[config.mk]
export PLATFORM = ihp-sg13g2
export DESIGN_NAME = fht_stage_ctrl_flat
export DESIGN_NICKNAME = d
export VERILOG_FILES = /design/src/rtl/fht_stage_ctrl_if.sv /design/src/rtl/fht_stage_ctrl.sv /design/src/flat_wrapper.sv
export SDC_FILE = /design/constraint.sdc
export NUM_CORES = 1
export LEC_CHECK = 0
export BUFFER_PORTS_ARGS = -buffer_cell sg13g2_buf_2
export CORE_MARGIN = 20
export CORE_UTILIZATION = 49
export DETAILED_ROUTE_END_ITERATION = 6
export HOLD_SLACK_MARGIN = 0.05
export PLACE_DENSITY = 0.77
export SYNTH_ARGS = -nofsm -noshare
export SYNTH_HDL_FRONTEND = slang
export SYNTH_SLANG_ARGS = --single-unit
export TNS_END_PERCENT = 5
[constraint.sdc]
create_clock -name iCLK -period 1.1 [get_ports iCLK]
set_input_delay 0.11 -clock iCLK [delete_from_list [all_inputs] [get_ports iCLK]]
set_output_delay 0.11 -clock iCLK [all_outputs]
set_load 0.02 [all_outputs]
[src/rtl/fht_stage_ctrl_if.sv]
// Handshake and memory-address bundle between the FHT stage sequencer and
// its surroundings (start/done host, ping-pong sample banks, twiddle ROM).
interface fht_stage_ctrl_if #(
  parameter int N_LOG = 4,
  parameter int S_BIT = 3
);
  logic             iSTART;
  logic             oBUSY;
  logic             oDONE;
  logic [S_BIT-1:0] oSTAGE;
  logic             oRD_VALID;
  logic             oRD_BANK;
  logic [N_LOG-1:0] oRD_ADDR_0;
  logic [N_LOG-1:0] oRD_ADDR_1;
  logic [N_LOG-1:0] oRD_ADDR_2;
  logic [N_LOG-2:0] oTW_ADDR;
  logic             oWE;
  logic             oWR_BANK;
  logic [N_LOG-1:0] oWR_ADDR_0;
  logic [N_LOG-1:0] oWR_ADDR_1;

  modport master (
    output iSTART,
    input  oBUSY, oDONE, oSTAGE, oRD_VALID, oRD_BANK,
    input  oRD_ADDR_0, oRD_ADDR_1, oRD_ADDR_2, oTW_ADDR,
    input  oWE, oWR_BANK, oWR_ADDR_0, oWR_ADDR_1
  );

  modport slave (
    input  iSTART,
    output oBUSY, oDONE, oSTAGE, oRD_VALID, oRD_BANK,
    output oRD_ADDR_0, oRD_ADDR_1, oRD_ADDR_2, oTW_ADDR,
    output oWE, oWR_BANK, oWR_ADDR_0, oWR_ADDR_1
  );
endinterface

[src/rtl/fht_stage_ctrl.sv]
// Stage/butterfly sequencer for a radix-2 Hartley transform over ping-pong banks.
//
// state | meaning
// IDLE  | waiting for iSTART
// RUN   | issuing one butterfly per cycle (reads + twiddle)
// DRAIN | LAT cycles letting the butterfly pipeline write back
// DONE  | one-cycle completion pulse, start ignored
module fht_stage_ctrl #(
  parameter int N_LOG = 4,
  parameter int LAT   = 1,
  parameter int S_BIT = 3
) (
  input logic          iCLK,
  input logic          iRESET,
  fht_stage_ctrl_if.slave bus
);
  localparam int AW = N_LOG;
  localparam int TW = N_LOG - 1;
  localparam int NB = 1 << (N_LOG - 1);
  localparam int CW = (LAT > 1) ? $clog2(LAT) : 1;

  typedef enum logic [1:0] {IDLE, RUN, DRAIN, DONE} state_t;

  state_t           state, state_n;
  logic [S_BIT-1:0] s, s_n;
  logic [TW-1:0]    b, b_n;
  logic [CW-1:0]    cnt, cnt_n;
  logic             busy_n, done_n, rdv_n;

  logic [AW-1:0]    b_ext, half, k, base;
  logic [AW-1:0]    a0_n, a1_n, a2_n;
  logic [TW-1:0]    tw_n;
  logic [S_BIT-1:0] tw_sh;

  logic             busy_q, done_q, rdv_q, rd_bank_q;
  logic [S_BIT-1:0] stage_q;
  logic [AW-1:0]    a0_q, a1_q, a2_q;
  logic [TW-1:0]    tw_q;

  logic             pv  [1:LAT];
  logic             pb  [1:LAT];
  logic [AW-1:0]    pa0 [1:LAT];
  logic [AW-1:0]    pa1 [1:LAT];

  // next-state, counters and the flags for the cycle being entered
  always_comb begin
    state_n = state;
    s_n     = s;
    b_n     = b;
    cnt_n   = cnt;
    busy_n  = 1'b0;
    done_n  = 1'b0;
    rdv_n   = 1'b0;
    unique case (state)
      IDLE: begin
        if (bus.iSTART) begin
          state_n = RUN;
          s_n     = '0;
          b_n     = '0;
          busy_n  = 1'b1;
          rdv_n   = 1'b1;
        end
      end
      RUN: begin
        busy_n = 1'b1;
        if (b == TW'(NB - 1)) begin
          state_n = DRAIN;
          cnt_n   = CW'(LAT - 1);
        end else begin
          b_n   = b + 1'b1;
          rdv_n = 1'b1;
        end
      end
      DRAIN: begin
        if (cnt == '0) begin
          if (s == S_BIT'(N_LOG - 1)) begin
            state_n = DONE;
            done_n  = 1'b1;
          end else begin
            state_n = RUN;
            s_n     = s + 1'b1;
            b_n     = '0;
            busy_n  = 1'b1;
            rdv_n   = 1'b1;
          end
        end else begin
          cnt_n  = cnt - 1'b1;
          busy_n = 1'b1;
        end
      end
      DONE: begin
        state_n = IDLE;
        s_n     = '0;
        b_n     = '0;
      end
      default: state_n = IDLE;
    endcase
  end

  // butterfly addressing for the (stage, butterfly) pair about to be issued
  always_comb begin
    b_ext = {1'b0, b_n};
    half  = AW'(1) << s_n;
    k     = b_ext & (half - AW'(1));
    base  = ((b_ext >> s_n) << s_n) << 1;
    a0_n  = base + k;
    a1_n  = base + half + k;
    // mirror partner within the upper half; k=0 folds onto itself
    a2_n  = base + half + ((half - k) & (half - AW'(1)));
    tw_sh = S_BIT'(N_LOG - 1) - s_n;
    tw_n  = TW'(k << tw_sh);
  end

  // state register plus registered read-side outputs
  always_ff @(posedge iCLK) begin
    if (iRESET) begin
      state     <= IDLE;
      s         <= '0;
      b         <= '0;
      cnt       <= '0;
      busy_q    <= 1'b0;
      done_q    <= 1'b0;
      rdv_q     <= 1'b0;
      rd_bank_q <= 1'b0;
      stage_q   <= '0;
      a0_q      <= '0;
      a1_q      <= '0;
      a2_q      <= '0;
      tw_q      <= '0;
    end else begin
      state     <= state_n;
      s         <= s_n;
      b         <= b_n;
      cnt       <= cnt_n;
      busy_q    <= busy_n;
      done_q    <= done_n;
      rdv_q     <= rdv_n;
      rd_bank_q <= s_n[0];
      stage_q   <= s_n;
      a0_q      <= rdv_n ? a0_n : '0;
      a1_q      <= rdv_n ? a1_n : '0;
      a2_q      <= rdv_n ? a2_n : '0;
      tw_q      <= rdv_n ? tw_n : '0;
    end
  end

  // write-back delay line matching the butterfly latency; bank stored pre-inverted
  always_ff @(posedge iCLK) begin
    if (iRESET) begin
      for (int i = 1; i <= LAT; i++) begin
        pv[i]  <= 1'b0;
        pb[i]  <= 1'b0;
        pa0[i] <= '0;
        pa1[i] <= '0;
      end
    end else begin
      for (int i = LAT; i >= 2; i--) begin
        pv[i]  <= pv[i-1];
        pb[i]  <= pb[i-1];
        pa0[i] <= pa0[i-1];
        pa1[i] <= pa1[i-1];
      end
      pv[1]  <= rdv_q;
      pb[1]  <= rdv_q & ~rd_bank_q;
      pa0[1] <= a0_q;
      pa1[1] <= a1_q;
    end
  end

  assign bus.oBUSY      = busy_q;
  assign bus.oDONE      = done_q;
  assign bus.oSTAGE     = stage_q;
  assign bus.oRD_VALID  = rdv_q;
  assign bus.oRD_BANK   = rd_bank_q;
  assign bus.oRD_ADDR_0 = a0_q;
  assign bus.oRD_ADDR_1 = a1_q;
  assign bus.oRD_ADDR_2 = a2_q;
  assign bus.oTW_ADDR   = tw_q;
  assign bus.oWE        = pv[LAT];
  assign bus.oWR_BANK   = pb[LAT];
  assign bus.oWR_ADDR_0 = pa0[LAT];
  assign bus.oWR_ADDR_1 = pa1[LAT];
endmodule

[src/flat_wrapper.sv]
// flat-port wrapper written by rule: the top's interface ports become plain ports
module fht_stage_ctrl_flat 
#(
  parameter int N_LOG = 4,
  parameter int LAT   = 1,
  parameter int S_BIT = 3
)
  (iCLK, iRESET, bus_iSTART, bus_oBUSY, bus_oDONE, bus_oSTAGE, bus_oRD_VALID, bus_oRD_BANK, bus_oRD_ADDR_0, bus_oRD_ADDR_1, bus_oRD_ADDR_2, bus_oTW_ADDR, bus_oWE, bus_oWR_BANK, bus_oWR_ADDR_0, bus_oWR_ADDR_1);
  fht_stage_ctrl_if #(.N_LOG(N_LOG), .S_BIT(S_BIT)) bus_i ();
  input logic iCLK;
  input logic iRESET;
  input wire logic [$bits(bus_i.iSTART)-1:0] bus_iSTART;
  output wire logic [$bits(bus_i.oBUSY)-1:0] bus_oBUSY;
  output wire logic [$bits(bus_i.oDONE)-1:0] bus_oDONE;
  output wire logic [$bits(bus_i.oSTAGE)-1:0] bus_oSTAGE;
  output wire logic [$bits(bus_i.oRD_VALID)-1:0] bus_oRD_VALID;
  output wire logic [$bits(bus_i.oRD_BANK)-1:0] bus_oRD_BANK;
  output wire logic [$bits(bus_i.oRD_ADDR_0)-1:0] bus_oRD_ADDR_0;
  output wire logic [$bits(bus_i.oRD_ADDR_1)-1:0] bus_oRD_ADDR_1;
  output wire logic [$bits(bus_i.oRD_ADDR_2)-1:0] bus_oRD_ADDR_2;
  output wire logic [$bits(bus_i.oTW_ADDR)-1:0] bus_oTW_ADDR;
  output wire logic [$bits(bus_i.oWE)-1:0] bus_oWE;
  output wire logic [$bits(bus_i.oWR_BANK)-1:0] bus_oWR_BANK;
  output wire logic [$bits(bus_i.oWR_ADDR_0)-1:0] bus_oWR_ADDR_0;
  output wire logic [$bits(bus_i.oWR_ADDR_1)-1:0] bus_oWR_ADDR_1;
  assign bus_i.iSTART = bus_iSTART;
  assign bus_oBUSY = bus_i.oBUSY;
  assign bus_oDONE = bus_i.oDONE;
  assign bus_oSTAGE = bus_i.oSTAGE;
  assign bus_oRD_VALID = bus_i.oRD_VALID;
  assign bus_oRD_BANK = bus_i.oRD_BANK;
  assign bus_oRD_ADDR_0 = bus_i.oRD_ADDR_0;
  assign bus_oRD_ADDR_1 = bus_i.oRD_ADDR_1;
  assign bus_oRD_ADDR_2 = bus_i.oRD_ADDR_2;
  assign bus_oTW_ADDR = bus_i.oTW_ADDR;
  assign bus_oWE = bus_i.oWE;
  assign bus_oWR_BANK = bus_i.oWR_BANK;
  assign bus_oWR_ADDR_0 = bus_i.oWR_ADDR_0;
  assign bus_oWR_ADDR_1 = bus_i.oWR_ADDR_1;
  fht_stage_ctrl #(.N_LOG(N_LOG), .LAT(LAT), .S_BIT(S_BIT)) u_core (.iCLK(iCLK), .iRESET(iRESET), .bus(bus_i));
endmodule
Word-level counts from Yosys, hierarchy flattened. Memories as Yosys holds them, arrays and structs flattened. Index checks and enable logic that the tools add are counted.

Register bits after elaboration: 28. RAM bits: 10. Input port bits: 3. Memories kept: 4.

Memory list: u_core.pa0 (words 1, width 4, rd ports 1, clocked after Yosys merged registers in 0, write ports 1, line fht_stage_ctrl.sv:42) `logic [AW-1:0] pa0 [1:LAT];`; u_core.pa1 (words 1, width 4, rd ports 1, clocked after Yosys merged registers in 0, write ports 1, line fht_stage_ctrl.sv:43) `logic [AW-1:0] pa1 [1:LAT];`; u_core.pb (words 1, width 1, rd ports 1, clocked after Yosys merged registers in 0, write ports 1, line fht_stage_ctrl.sv:41) `logic pb [1:LAT];`; u_core.pv (words 1, width 1, rd ports 1, clocked after Yosys merged registers in 0, write ports 1, line fht_stage_ctrl.sv:40) `logic pv [1:LAT];`.

Add/subtract/negate cells: 10. Eq/ne operators: 8. Shifts and indexed selects: 4. Multiplexer cells: 32. Bitwise gates (word level): 10. Reductions and logical operators: 6.

Operator list (number): $mux 3 (7); $add 4x4->4 (4); $mux 1 (13); $pmux 3 s4 (1); $pmux 3 s3 (1); $mux 2 (4); $mux 4 (2); $pmux 2 s4 (1); $shl 4x3->3 (2); $add 3x1->3 const B (2); $pmux 1 s3 (2); $and 3x4->4 (1); $and 4x4->4 (1); $eq 2x2->1 const B (2); $ne 2x2->1 const B (2); $or 1x1->1 (4); $shl 1x3->4 const A (1); $shr 3x3->4 (1); $sub 4x1->4 const B (1); $sub 4x4->4 (1); $eq 3x2->1 const B (1); $eq 3x3->1 const B (1); $not 1->1 (3); $reduce_and 3->1 (1); 11 further kinds (11).

Depth between registers and ports, before layout. Gate-level depths: netlist (run 1).

Depth after elaboration: 10. Mapped depth: 8. Depth with buffers taken out: 6.

Worst setup path before layout (run 1). OpenSTA, ideal clock, no wires.

Path kind: register to register. Start point: register u_core.s[0]. End point: register u_core.a2_q[1], in the netlist u_core.bus.oRD_ADDR_2[1]. Arrival: 1.000 ns. Required time: 0.969 ns. Path slack: -0.031 ns. Cell stages (with the launch flop): 9. Path buffers: 2. Clock period less this slack: 1.131 ns. Cell sequence: dfrbpq_1 buf_8 nand3b_1 or2_2 nand2b_1 a21o_1 buf_4 a21o_1 a21oi_1.

Word-level cells in the longest chain between the ends: 10.

Ends and longest elaborated chain: from (decl) (line fht_stage_ctrl.sv:25) `logic [S_BIT-1:0] s, s_n;`; from (signal assigned) (line fht_stage_ctrl.sv:132) `s <= s_n;`; $add 3x1->3 or $eq 3x2->1 (tied branches) (line fht_stage_ctrl.sv:81, fht_stage_ctrl.sv:76); $mux 3 (line fht_stage_ctrl.sv:76) `if (s == S_BIT'(N_LOG - 1)) begin`; $mux 3 (line fht_stage_ctrl.sv:75) `if (cnt == '0) begin`; $pmux 3 s3 (line fht_stage_ctrl.sv:54) `unique case (state)`; $shl 1x3->4 (line fht_stage_ctrl.sv:103) `half = AW'(1) << s_n;`; $sub 4x1->4 (line fht_stage_ctrl.sv:104, fht_stage_ctrl.sv:109); $and 3x4->4 (line fht_stage_ctrl.sv:104) `k = b_ext & (half - AW'(1));`; $sub 4x4->4 (line fht_stage_ctrl.sv:109) `a2_n = base + half + ((half - k) & (half - AW'(1)));`; $and 4x4->4 (line fht_stage_ctrl.sv:109); $add 4x4->4 (line fht_stage_ctrl.sv:109); to (signal assigned) (line fht_stage_ctrl.sv:142) `a2_q <= rdv_n ? a2_n : '0;`; to (decl) (line fht_stage_ctrl.sv:37) `logic [AW-1:0] a0_q, a1_q, a2_q;`.

Several ways; a longest one is shown, not always the timed one. A chain may end at the register's enable or synchronous reset.

Worst setup path in the final report (run 1).
Start point: register u_core.s[2]. End point: register u_core.a2_q[3], in the netlist u_core.bus.oRD_ADDR_2[3].

Same word-level chain as after synthesis.

==> out/results.ini, run 1 <==
[final_layout]
area_delta_synth_final_pct = 33.7
seqCellArea_um2 = 1720
fin_util_pct = 71.3
drive_above_1_share_pct = 27.6
fin_area_um2 = 3980
multi_input_area_um2 = 1120
final_nets = 271
num_antenna_cells = 0
nFillCells = 259

[critical_path]
required_ns = 1.19
end_kind = flip-flop
timing.rr.start = u_core.s[2]
startpoint = u_core.s[2]
rrSetupSlack_ns = -0.05
critPathArrivalTime_ns = 1.24
reg2regPathDepth = 5
path_max_fanout = 4
critPathLaunchType = flip-flop
endpoint = u_core.bus.oRD_ADDR_2[3]
path_class = flip-flop to flip-flop
worstReg2RegEnd = u_core.bus.oRD_ADDR_2[3]

[global_routing]
grt_pass1_vias = 1385
grt_max_degree = 9
grt_pass1_wl_mm = 8.34
track_usage_pct = 5.56
overflow = 0
antenna_found_initial = 0

[yosys]
synth_mux_area_share_pct = 1.83
synth_area_um2 = 2980
ys_seq_elements = 35
synth_top_area_share_pct = 57.6
ys_warn_count = 1
synth.most_common_cell = dfrbpq_1
ys_seq_area_share_pct = 57.6
synthFlopType = dfrbpq_1
synth_area_leaders = dfrbpq_1 (58%), a21oi_1 (4.9%), nor2b_1 (4.0%), o21ai_1 (2.7%), nor2_1 (2.7%)
post_synth_xor_area_fraction_pct = 1.46
syn_inst = 159
synth_commonest_cells = dfrbpq_1 (35), a21oi_1 (16), nor2b_1 (13), nor2_1 (11), o21ai_1 (9)
syn_avg_cell_area_um2 = 18.7
synth_comb_area_leader = simple AND/OR/NAND/NOR gates
yosys.area_share.simple_pct = 20.2
synth_compound_area_share_pct = 12.7
synthDistinctLibCells = 32
yosysTopAreaCell = dfrbpq_1

[placement]
dp_hpwl_mm = 4.23
routabilityCongestion = 0.530
io_buffers = 34
postPlaceCellArea_um2 = 3670
pre_cts_slack_ns = -0.0300

[die]
coreArea_um2 = 5580
die-area_um2 = 13900
ios = 35
die_w_um = 118
fp.dieH_um = 118
num_rows = 19
nWellTaps = 0
start_util_pct = 53.3

[status]
violations = negative setup slack
outcome = complete, but fails checks

[pwr]
pwr-share-clk_pct = 22.8
p_int_mw = 2.22
switchingPower_mw = 0.468
combinationalPowerShare_pct = 10.5
switching_share_pct = 17.4
power.leakage_nw = 123
seqPwrFrac_pct = 66.7
cellPowerDensity_nw_per_um2 = 676
peakVddDrop_mv = 6.22

[sta]
relSlewSlack_pct = 92.1
final.min_clock_period_ns = 1.15
whs_ns = 0.0739
fmax_mhz = 868
setup_violations = 11
post-route-period-util_pct = 105
maxSlewViolCount = 0
grt_setup_unrepaired = true
finalWorstSetupSlack_ns = -0.0519
setup_tns_ns = -0.222
finalHoldViolations = 0
worst_slew_pin_slew_ns = 0.197
finalClockSkew_ns = 0.00307
drv_fanout = 0

[min_path]
hold_path.class = primary input to flip-flop

[clock_tree]
clk_pin_slew_worst_paths_ns = 0.04
cts_root_buf = buf_4
clock-sinks = 35
tritoncts = built
cts_buffer_depth = 2
htree_levels = 3
cts_buffers = 9
clock_latency_ns = 0.22
cts_hold_buf = 0

[detailed_routing]
ant_nets = 0
drt_pass1_iterations = 4
wl_per_cell_um = 20.1
finalWirelength_mm = 5.46
vias = 1400
drt_iter0_drc = 102
vias_per_cell = 5.15
drc_errors = 0

[flow_run]
cap_viol_max_count = 0

through the flow:
stage	instances	total power, mW
CTS	272	2.71
floorplan	193	2.00
global route	272	2.78
global placement	250	2.07
finish	272	2.69
detailed placement	250	2.08
power by group through the flow:
stage / Clock [mW] / Combinational (mW) / Sequential, mW
6_report: 0.614 / 0.283 / 1.79
4_1_cts: 0.637 / 0.276 / 1.79
2_1_floorplan: 0 / 0.167 / 1.83
3_5_place_dp: 0 / 0.262 / 1.81
3_3_place_gp: 0 / 0.256 / 1.81
5_1_grt: 0.679 / 0.310 / 1.80
worst min path at each step:
stage	startpoint	end	slack [ns]	cells after the start
after global placement	u_core.bus.oRD_ADDR_1[1]	u_core.pa1[1][1]	0.26	1
after floorplan	u_core.bus.oBUSY	bus_oBUSY	0.30	0
after global routing	iRESET	u_core.bus.oBUSY	0.07	2
after detailed placement	u_core.bus.oRD_ADDR_1[1]	u_core.pa1[1][1]	0.26	1
final	iRESET	u_core.bus.oBUSY	0.07	2
after CTS	iRESET	u_core.bus.oBUSY	0.07	2
registers in the layout, indices dropped and copies added (netlist names):
| signal | count |
|---|---|
| u_core.pa1 | 4 |
| u_core.bus.oDONE | 1 |
| u_core.bus.oTW_ADDR | 3 |
| u_core.s | 3 |
| u_core.bus.oRD_VALID | 1 |
| u_core.bus.oRD_ADDR_2 | 4 |
| u_core.pa0 | 4 |
| u_core.state | 2 |
| u_core.bus.oRD_ADDR_1 | 3 |
| u_core.bus.oBUSY | 1 |
| u_core.bus.oRD_ADDR_0 | 4 |
| u_core.pb | 1 |
| u_core.b | 3 |
| u_core.pv | 1 |
cell families after synthesis:
logic type / count (synthesis)
compound gates: 37
xor+xnor: 3
buf+inv: 16
flops: 35
mux: 3
other cells: 1
simple gates: 64
critical path, cell delays in order (launching register included):
cell	delay (ns)
dfrbpq_2	0.20
nand3b_1	0.18
o21ai_1	0.19
nand3_1	0.22
buf_1	0.15
a21oi_1	0.09
what timing repair did:
action | in CTS | in global routing
hold endpoints to repair | 0 | 0
pin swaps | 10 | 5
endpoints found under the setup margin | 17 | 17
resized for setup | 9 | 5
setup buffers | 7 | 0
cell type report:
| cell class | instances | share of cell area [%] |
|---|---|---|
| clock inverter | 5 | 0.683 |
| timing repair buffer | 74 | 16.9 |
| inverter | 6 | 1.14 |
| sequential | 35 | 43.3 |
| clock buffer | 10 | 3.46 |
| tie | 35 | 6.38 |
| multi-input combinational | 107 | 28.2 |
layout by cell type (no fill, tap or decap), types with 6 or more instances in the layout:
master	netlist	final
a21oi_1	16	12
buf_1	5	34
buf_2	0	35
buf_4	2	12
dfrbpq_1	35	30
inv_1	5	10
nand2_1	7	7
nand2b_1	7	6
nor2_1	11	11
nor2b_1	13	12
o21ai_1	9	9
tiehi	1	35
layer usage:
| metal | GRT usage [%] | wire length (µm) |
|---|---|---|
| Metal5 | 0 | 0 |
| Metal4 | 0.273 | 246 |
| Metal3 | 8.27 | 2230 |
| Metal2 | 14.5 | 2990 |
Note: power is estimated with default switching activity, not from simulation.
==> run 2: changes to the inputs <==
ABC_AREA = 1   (was default)
==> run 2 against run 1 <==
The run still ends with negative setup slack unresolved. Global-route usage is 0.51 points higher. Sequential power hardly changed. Utilization up 4.8 points. Setup slack got worse by 0.18 ns. Clock-buffer cell count up 1. Die area is 1.6% lower. Synthesized cell count grew 14%. Critical path depth grew 7. Sequential share of layout area fell by 2.3 points.
==> out/results.ini, run 2 <==
[final_layout]
drive_above_1_share_pct = 29.4
final_cell_mix = buf_1 (58), buf_2 (42), tiehi (35), dfrbpq_1 (31)
final_nets = 324
fin_util_pct = 76.1
mostFrequentLayoutCell = buf_1
area_delta_synth_final_pct = 44.4
num_antenna_cells = 0
nFillCells = 246
stdcell_count = 326

[die]
fp.dieH_um = 117
start_util_pct = 52.7
die-area_um2 = 13700
die_w_um = 117
nWellTaps = 0
coreArea_um2 = 5520
num_rows = 19
ios = 35

[critical_path]
crit_top_cell = nor2_2
worstReg2RegEnd = u_core.bus.oRD_ADDR_2[2]
path_buf_inv = 3
cpMaxStageDelayCell = dfrbpq_2
required_ns = 1.20
path_class = flip-flop to flip-flop
critPathArrivalTime_ns = 1.43
startpoint = u_core.state[1]
critPathLaunchType = flip-flop
end_kind = flip-flop
reg2regPathDepth = 12
timing.rr.start = u_core.state[1]
rrSetupSlack_ns = -0.23
max_stage_delay_ns = 0.21
cp_cell_sequence = inv_4 -> nor2_2 -> nor2b_2 -> nor2_2 -> o21ai_1 -> o21ai_1 -> buf_2 -> inv_2 -> nand2_2 -> nand2_1 -> nor2_2 -> nor2b_1
path_max_fanout = 6
crit_family = simple AND/OR/NAND/NOR gates

[status]
outcome = complete, but fails checks
violations = negative setup slack

[sta]
relSlewSlack_pct = 92.1
setup_violations = 16
post-route-period-util_pct = 121
drv_fanout = 0
finalClockSkew_ns = 0.00437
finalWorstSetupSlack_ns = -0.231
maxSlewViolCount = 0
finalHoldViolations = 0
whs_ns = 0.0765
fmax_mhz = 751
worst_slew_pin_slew_ns = 0.198
final.min_clock_period_ns = 1.33
grt_setup_unrepaired = true

[detailed_routing]
drt_pass1_iterations = 4
wl_per_cell_um = 17.8
ant_nets = 0
vias = 1537
drt_iter0_drc = 109
metal4_length_um = 290
vias_per_cell = 4.71
route.metal3.wl_mm = 2.26
wl_metal2_mm = 3.26
finalWirelength_mm = 5.81
drc_errors = 0

[min_path]
hold_path.class = primary input to flip-flop
min_from = iRESET
worstHoldEndpoint = u_core.b[2]
whs_path_depth = 2

[clock_tree]
clk_pin_slew_worst_paths_ns = 0.04
clock_latency_ns = 0.22
cts_buffer_depth = 2
htree_levels = 3
clock-sinks = 35
tritoncts = built
cts_buffers = 9
cts_root_buf = buf_4

[global_routing]
overflow = 0
grt_pass1_vias = 1537
grt_pass1_wl_mm = 9.23
grt_max_degree = 9
track_usage_pct = 6.07
antenna_found_initial = 0

[yosys]
synthFlopType = dfrbpq_1
ys_seq_area_share_pct = 59.0
syn_inst = 181
synthDistinctLibCells = 20
ys_warn_count = 1
ys_seq_elements = 35
synth.most_common_cell = dfrbpq_1
syn_avg_cell_area_um2 = 16.1
synth_commonest_cells = dfrbpq_1 (35), nand2_1 (27), nor2_1 (23), inv_1 (19), a21oi_1 (15)
synth_area_leaders = dfrbpq_1 (59%), nand2_1 (6.7%), nor2_1 (5.7%), a21oi_1 (4.7%), inv_1 (3.6%)
synth_top_area_share_pct = 59.0
synth_area_um2 = 2910
yosysTopAreaCell = dfrbpq_1

[placement]
place_inst = 302
io_buffers = 34
dp_hpwl_mm = 4.51
routabilityCongestion = 0.484

[pwr]
finalPower_mw = 2.74
peakVddDrop_mv = 4.05
power.leakage_nw = 108
cellPowerDensity_nw_per_um2 = 654

[flow_run]
cap_viol_max_count = 0

run 2: cell count changes after synthesis, sizes merged, moves of 5 or more:
cell	previous run	this run
nand2	7	35
inv	6	22
nor2	13	27
a21o	6	0
buf	10	4
nand3	3	8
or2	5	0
run 2: where the power goes:
| part | internal, mW | switching, mW | total, mW |
|---|---|---|---|
| Combinational | 0.125 | 0.189 | 0.314 |
| Sequential | 1.79 | 0.0164 | 1.81 |
| Clock | 0.333 | 0.292 | 0.625 |
run 2: metrics by stage:
stage               setup TNS, ns  cell area (µm²)  worst slack, ns
finish                      -2.23             4200           -0.231
floorplan                  -0.728             3170          -0.0887
global route                -3.80             4200           -0.331
CTS                         -1.88             4140           -0.193
detailed placement          -2.20             3860           -0.236
global placement            -1.55             3860           -0.210
run 2: how the worst max path moves through the flow:
stage	end	slack (ns)	depth (start not counted)
2_1_floorplan	u_core.bus.oRD_ADDR_2[3]	-0.09	11
5_1_grt	u_core.bus.oRD_ADDR_2[3]	-0.33	10
3_5_place_dp	u_core.bus.oRD_ADDR_2[3]	-0.24	10
6_report	u_core.bus.oRD_ADDR_2[2]	-0.23	12
3_3_place_gp	u_core.bus.oRD_ADDR_2[3]	-0.21	9
4_1_cts	u_core.bus.oRD_ADDR_2[3]	-0.19	14
run 2: layout make-up:
class / instances / area (µm²) / area share, %
Sequential cell: 35 / 1720 / 41.0
Multi-Input combinational cell: 119 / 1100 / 26.2
Inverter: 22 / 136 / 3.24
Tie cell: 35 / 254 / 6.05
Timing Repair Buffer: 99 / 811 / 19.3
Clock inverter: 5 / 27.2 / 0.649
Clock buffer: 11 / 145 / 3.46
run 2: cells by family (layout without fill, tap and decap cells):
group                  count (synthesis)  in the layout  synth area share, %
AND/OR/NAND/NOR                       92             92                 26.6
flip-flops                            35             35                 59.0
AO/OA/AOI/OAI                         27             27                 8.74
buffers and inverters                 26            137                 5.43
other                                  1             35                0.250
run 2: worst register-to-register path, delay by kind of cell, from the launching register on:
kind	cells	stage delay, ns
AND/OR/NAND/NOR	7	0.50
AO/OA/AOI/OAI	2	0.31
flip-flops	1	0.21
buffers and inverters	3	0.18
run 2: timing repair:
action,in CTS,in global routing
resized for setup,12,15
hold buffers,0,0
endpoints found under the setup margin,16,17
setup buffers,7,1
pin swaps,11,11
run 2: layer usage:
| metal | vias up | part of all wire, % | global-route usage [%] |
|---|---|---|---|
| Metal1 | 847 | - | - |
| Metal2 | 646 | 56 | 16.6 |
| Metal3 | 44 | 39 | 8.75 |
| Metal4 | 0 | 5.0 | 0 |
| Metal5 | - | 0 | 0 |
==> run 3: changes to the inputs <==
==> constraint.sdc (replaced) <==
create_clock -name iCLK -period 1.1 [get_ports iCLK]
set_input_delay 0.11 -clock iCLK [delete_from_list [all_inputs] [get_ports iCLK]]
set_output_delay 0.11 -clock iCLK [all_outputs]
set_load 0.05 [all_outputs]
==> run 3 against run 2 <==
The run still ends with negative setup slack unresolved. Critical path depth did not move. Sequential share of layout area shrank 1.4 points. Power increased by 3.2%. Register-to-register slack lost 0.02 ns. Design area rose by 3.5%. Critical endpoint is now u_core.bus.oRD_ADDR_2[3]. Largest power group unchanged.
==> out/results.ini, run 3 (synthesized netlist as in run 2, its figures left out) <==
[sta]
worst_slew_pin_slew_ns = 0.176
finalClockSkew_ns = 0.00393
setup_tns_ns = -2.38
relSlewSlack_pct = 93.0
setup_violations = 16
maxSlewViolCount = 0
drv_fanout = 0
whs_ns = 0.0591
grt_setup_unrepaired = true
final.min_clock_period_ns = 1.35
post-route-period-util_pct = 123
finalHoldViolations = 0
finalWorstSetupSlack_ns = -0.253
fmax_mhz = 739

[final_layout]
area_delta_synth_final_pct = 49.5
mostFrequentLayoutCell = buf_1
final_cell_mix = buf_1 (65), buf_2 (44), tiehi (35), dfrbpq_1 (30), inv_1 (21)
drive_above_1_share_pct = 31.1
final_nets = 336
nFillCells = 244
fin_area_um2 = 4350
num_antenna_cells = 0
fin_util_pct = 78.8
stdcell_count = 338

[critical_path]
cp_cell_sequence = inv_4 -> nor2_2 -> nand2_2 -> nand2_2 -> nand2_2 -> buf_1 -> buf_1 -> nand2_2 -> buf_2 -> nand2_1 -> o21ai_1 -> nand3_1
path_max_fanout = 6
reg2regPathDepth = 12
path_class = flip-flop to flip-flop
cp.depth = 12
timing.rr.start = u_core.state[1]
critPathArrivalTime_ns = 1.45
end_kind = flip-flop
max_stage_delay_ns = 0.21
cpMaxStageDelayCell = dfrbpq_2
rrSetupSlack_ns = -0.25
critPathLaunchType = flip-flop
worstReg2RegEnd = u_core.bus.oRD_ADDR_2[3]
required_ns = 1.19
path_buf_inv = 4
crit_top_cell = nand2_2
crit_family = simple AND/OR/NAND/NOR gates

[placement]
dp_hpwl_mm = 4.51
postPlaceCellArea_um2 = 3920
place_inst = 304
io_buffers = 34
routabilityCongestion = 0.483
pre_cts_slack_ns = -0.261

[min_path]
worstHoldEndpoint = u_core.bus.oDONE
whs_path_depth = 2
hold_path.class = primary input to flip-flop
min_from = iRESET

[global_routing]
overflow = 0
track_usage_pct = 6.15
grt_pass1_wl_mm = 9.11
grt_pass1_vias = 1555
grt_max_degree = 9
antenna_found_initial = 0

[die]
start_util_pct = 52.7
num_rows = 19
coreArea_um2 = 5520
die-area_um2 = 13700
nWellTaps = 0
die_w_um = 117
ios = 35
fp.dieH_um = 117

[detailed_routing]
vias = 1563
finalWirelength_mm = 6.24
wl_per_cell_um = 18.5
route.metal3.wl_mm = 2.65
vias_per_cell = 4.62
ant_nets = 0
wl_metal2_mm = 3.33
metal4_length_um = 264
drt_pass1_iterations = 4
drt_iter0_drc = 71
drc_errors = 0

[pwr]
peakVddDrop_mv = 7.48
power.leakage_nw = 101
cellPowerDensity_nw_per_um2 = 652
finalPower_mw = 2.83

[clock_tree]
cts_buffer_depth = 2
clk_pin_slew_worst_paths_ns = 0.04
htree_levels = 3
clock-sinks = 35
clock_latency_ns = 0.22
cts_root_buf = buf_4
cts_hold_buf = 0
cts_buffers = 9
tritoncts = built

[status]
violations = negative setup slack
outcome = complete, but fails checks

[flow_run]
cap_viol_max_count = 0

[run 3: final cells by class]
class                           instances  area [µm²]  share of cell area (%)
Clock inverter                          5        27.2                   0.626
Inverter                               22         138                    3.17
Clock buffer                           11         145                    3.34
Multi-Input combinational cell        119        1120                    25.7
Sequential cell                        35        1720                    39.7
Timing Repair Buffer                  111         942                    21.7
Tie cell                               35         254                    5.85
[run 3: report_power, final]
group          total [mW]  switching (mW)  internal (mW)
sequential           1.81          0.0181           1.79
clock               0.644           0.310          0.333
combinational       0.383           0.243          0.140
[run 3: worst max path at each step]
stage,from,end
global placement,u_core.state[0],u_core.bus.oRD_ADDR_2[3]
global route,u_core.state[1],u_core.bus.oRD_ADDR_2[3]
finish,u_core.state[1],u_core.bus.oRD_ADDR_2[3]
detailed placement,u_core.state[0],u_core.bus.oRD_ADDR_2[3]
floorplan,u_core.s[0],u_core.bus.oRD_ADDR_2[3]
CTS,u_core.state[1],u_core.bus.oRD_ADDR_2[3]
[run 3: timing repair]
action	CTS	global route
gates resized for setup	12	18
setup buffers	10	8
endpoints found under the hold margin	0	0
setup endpoints to repair	16	16
pin swaps	8	17
[run 3: metal layers]
layer	part of all wire, %	GRT usage, %
Metal5	0	0
Metal4	4.2	0
Metal2	53	16.0
Metal3	42	9.39
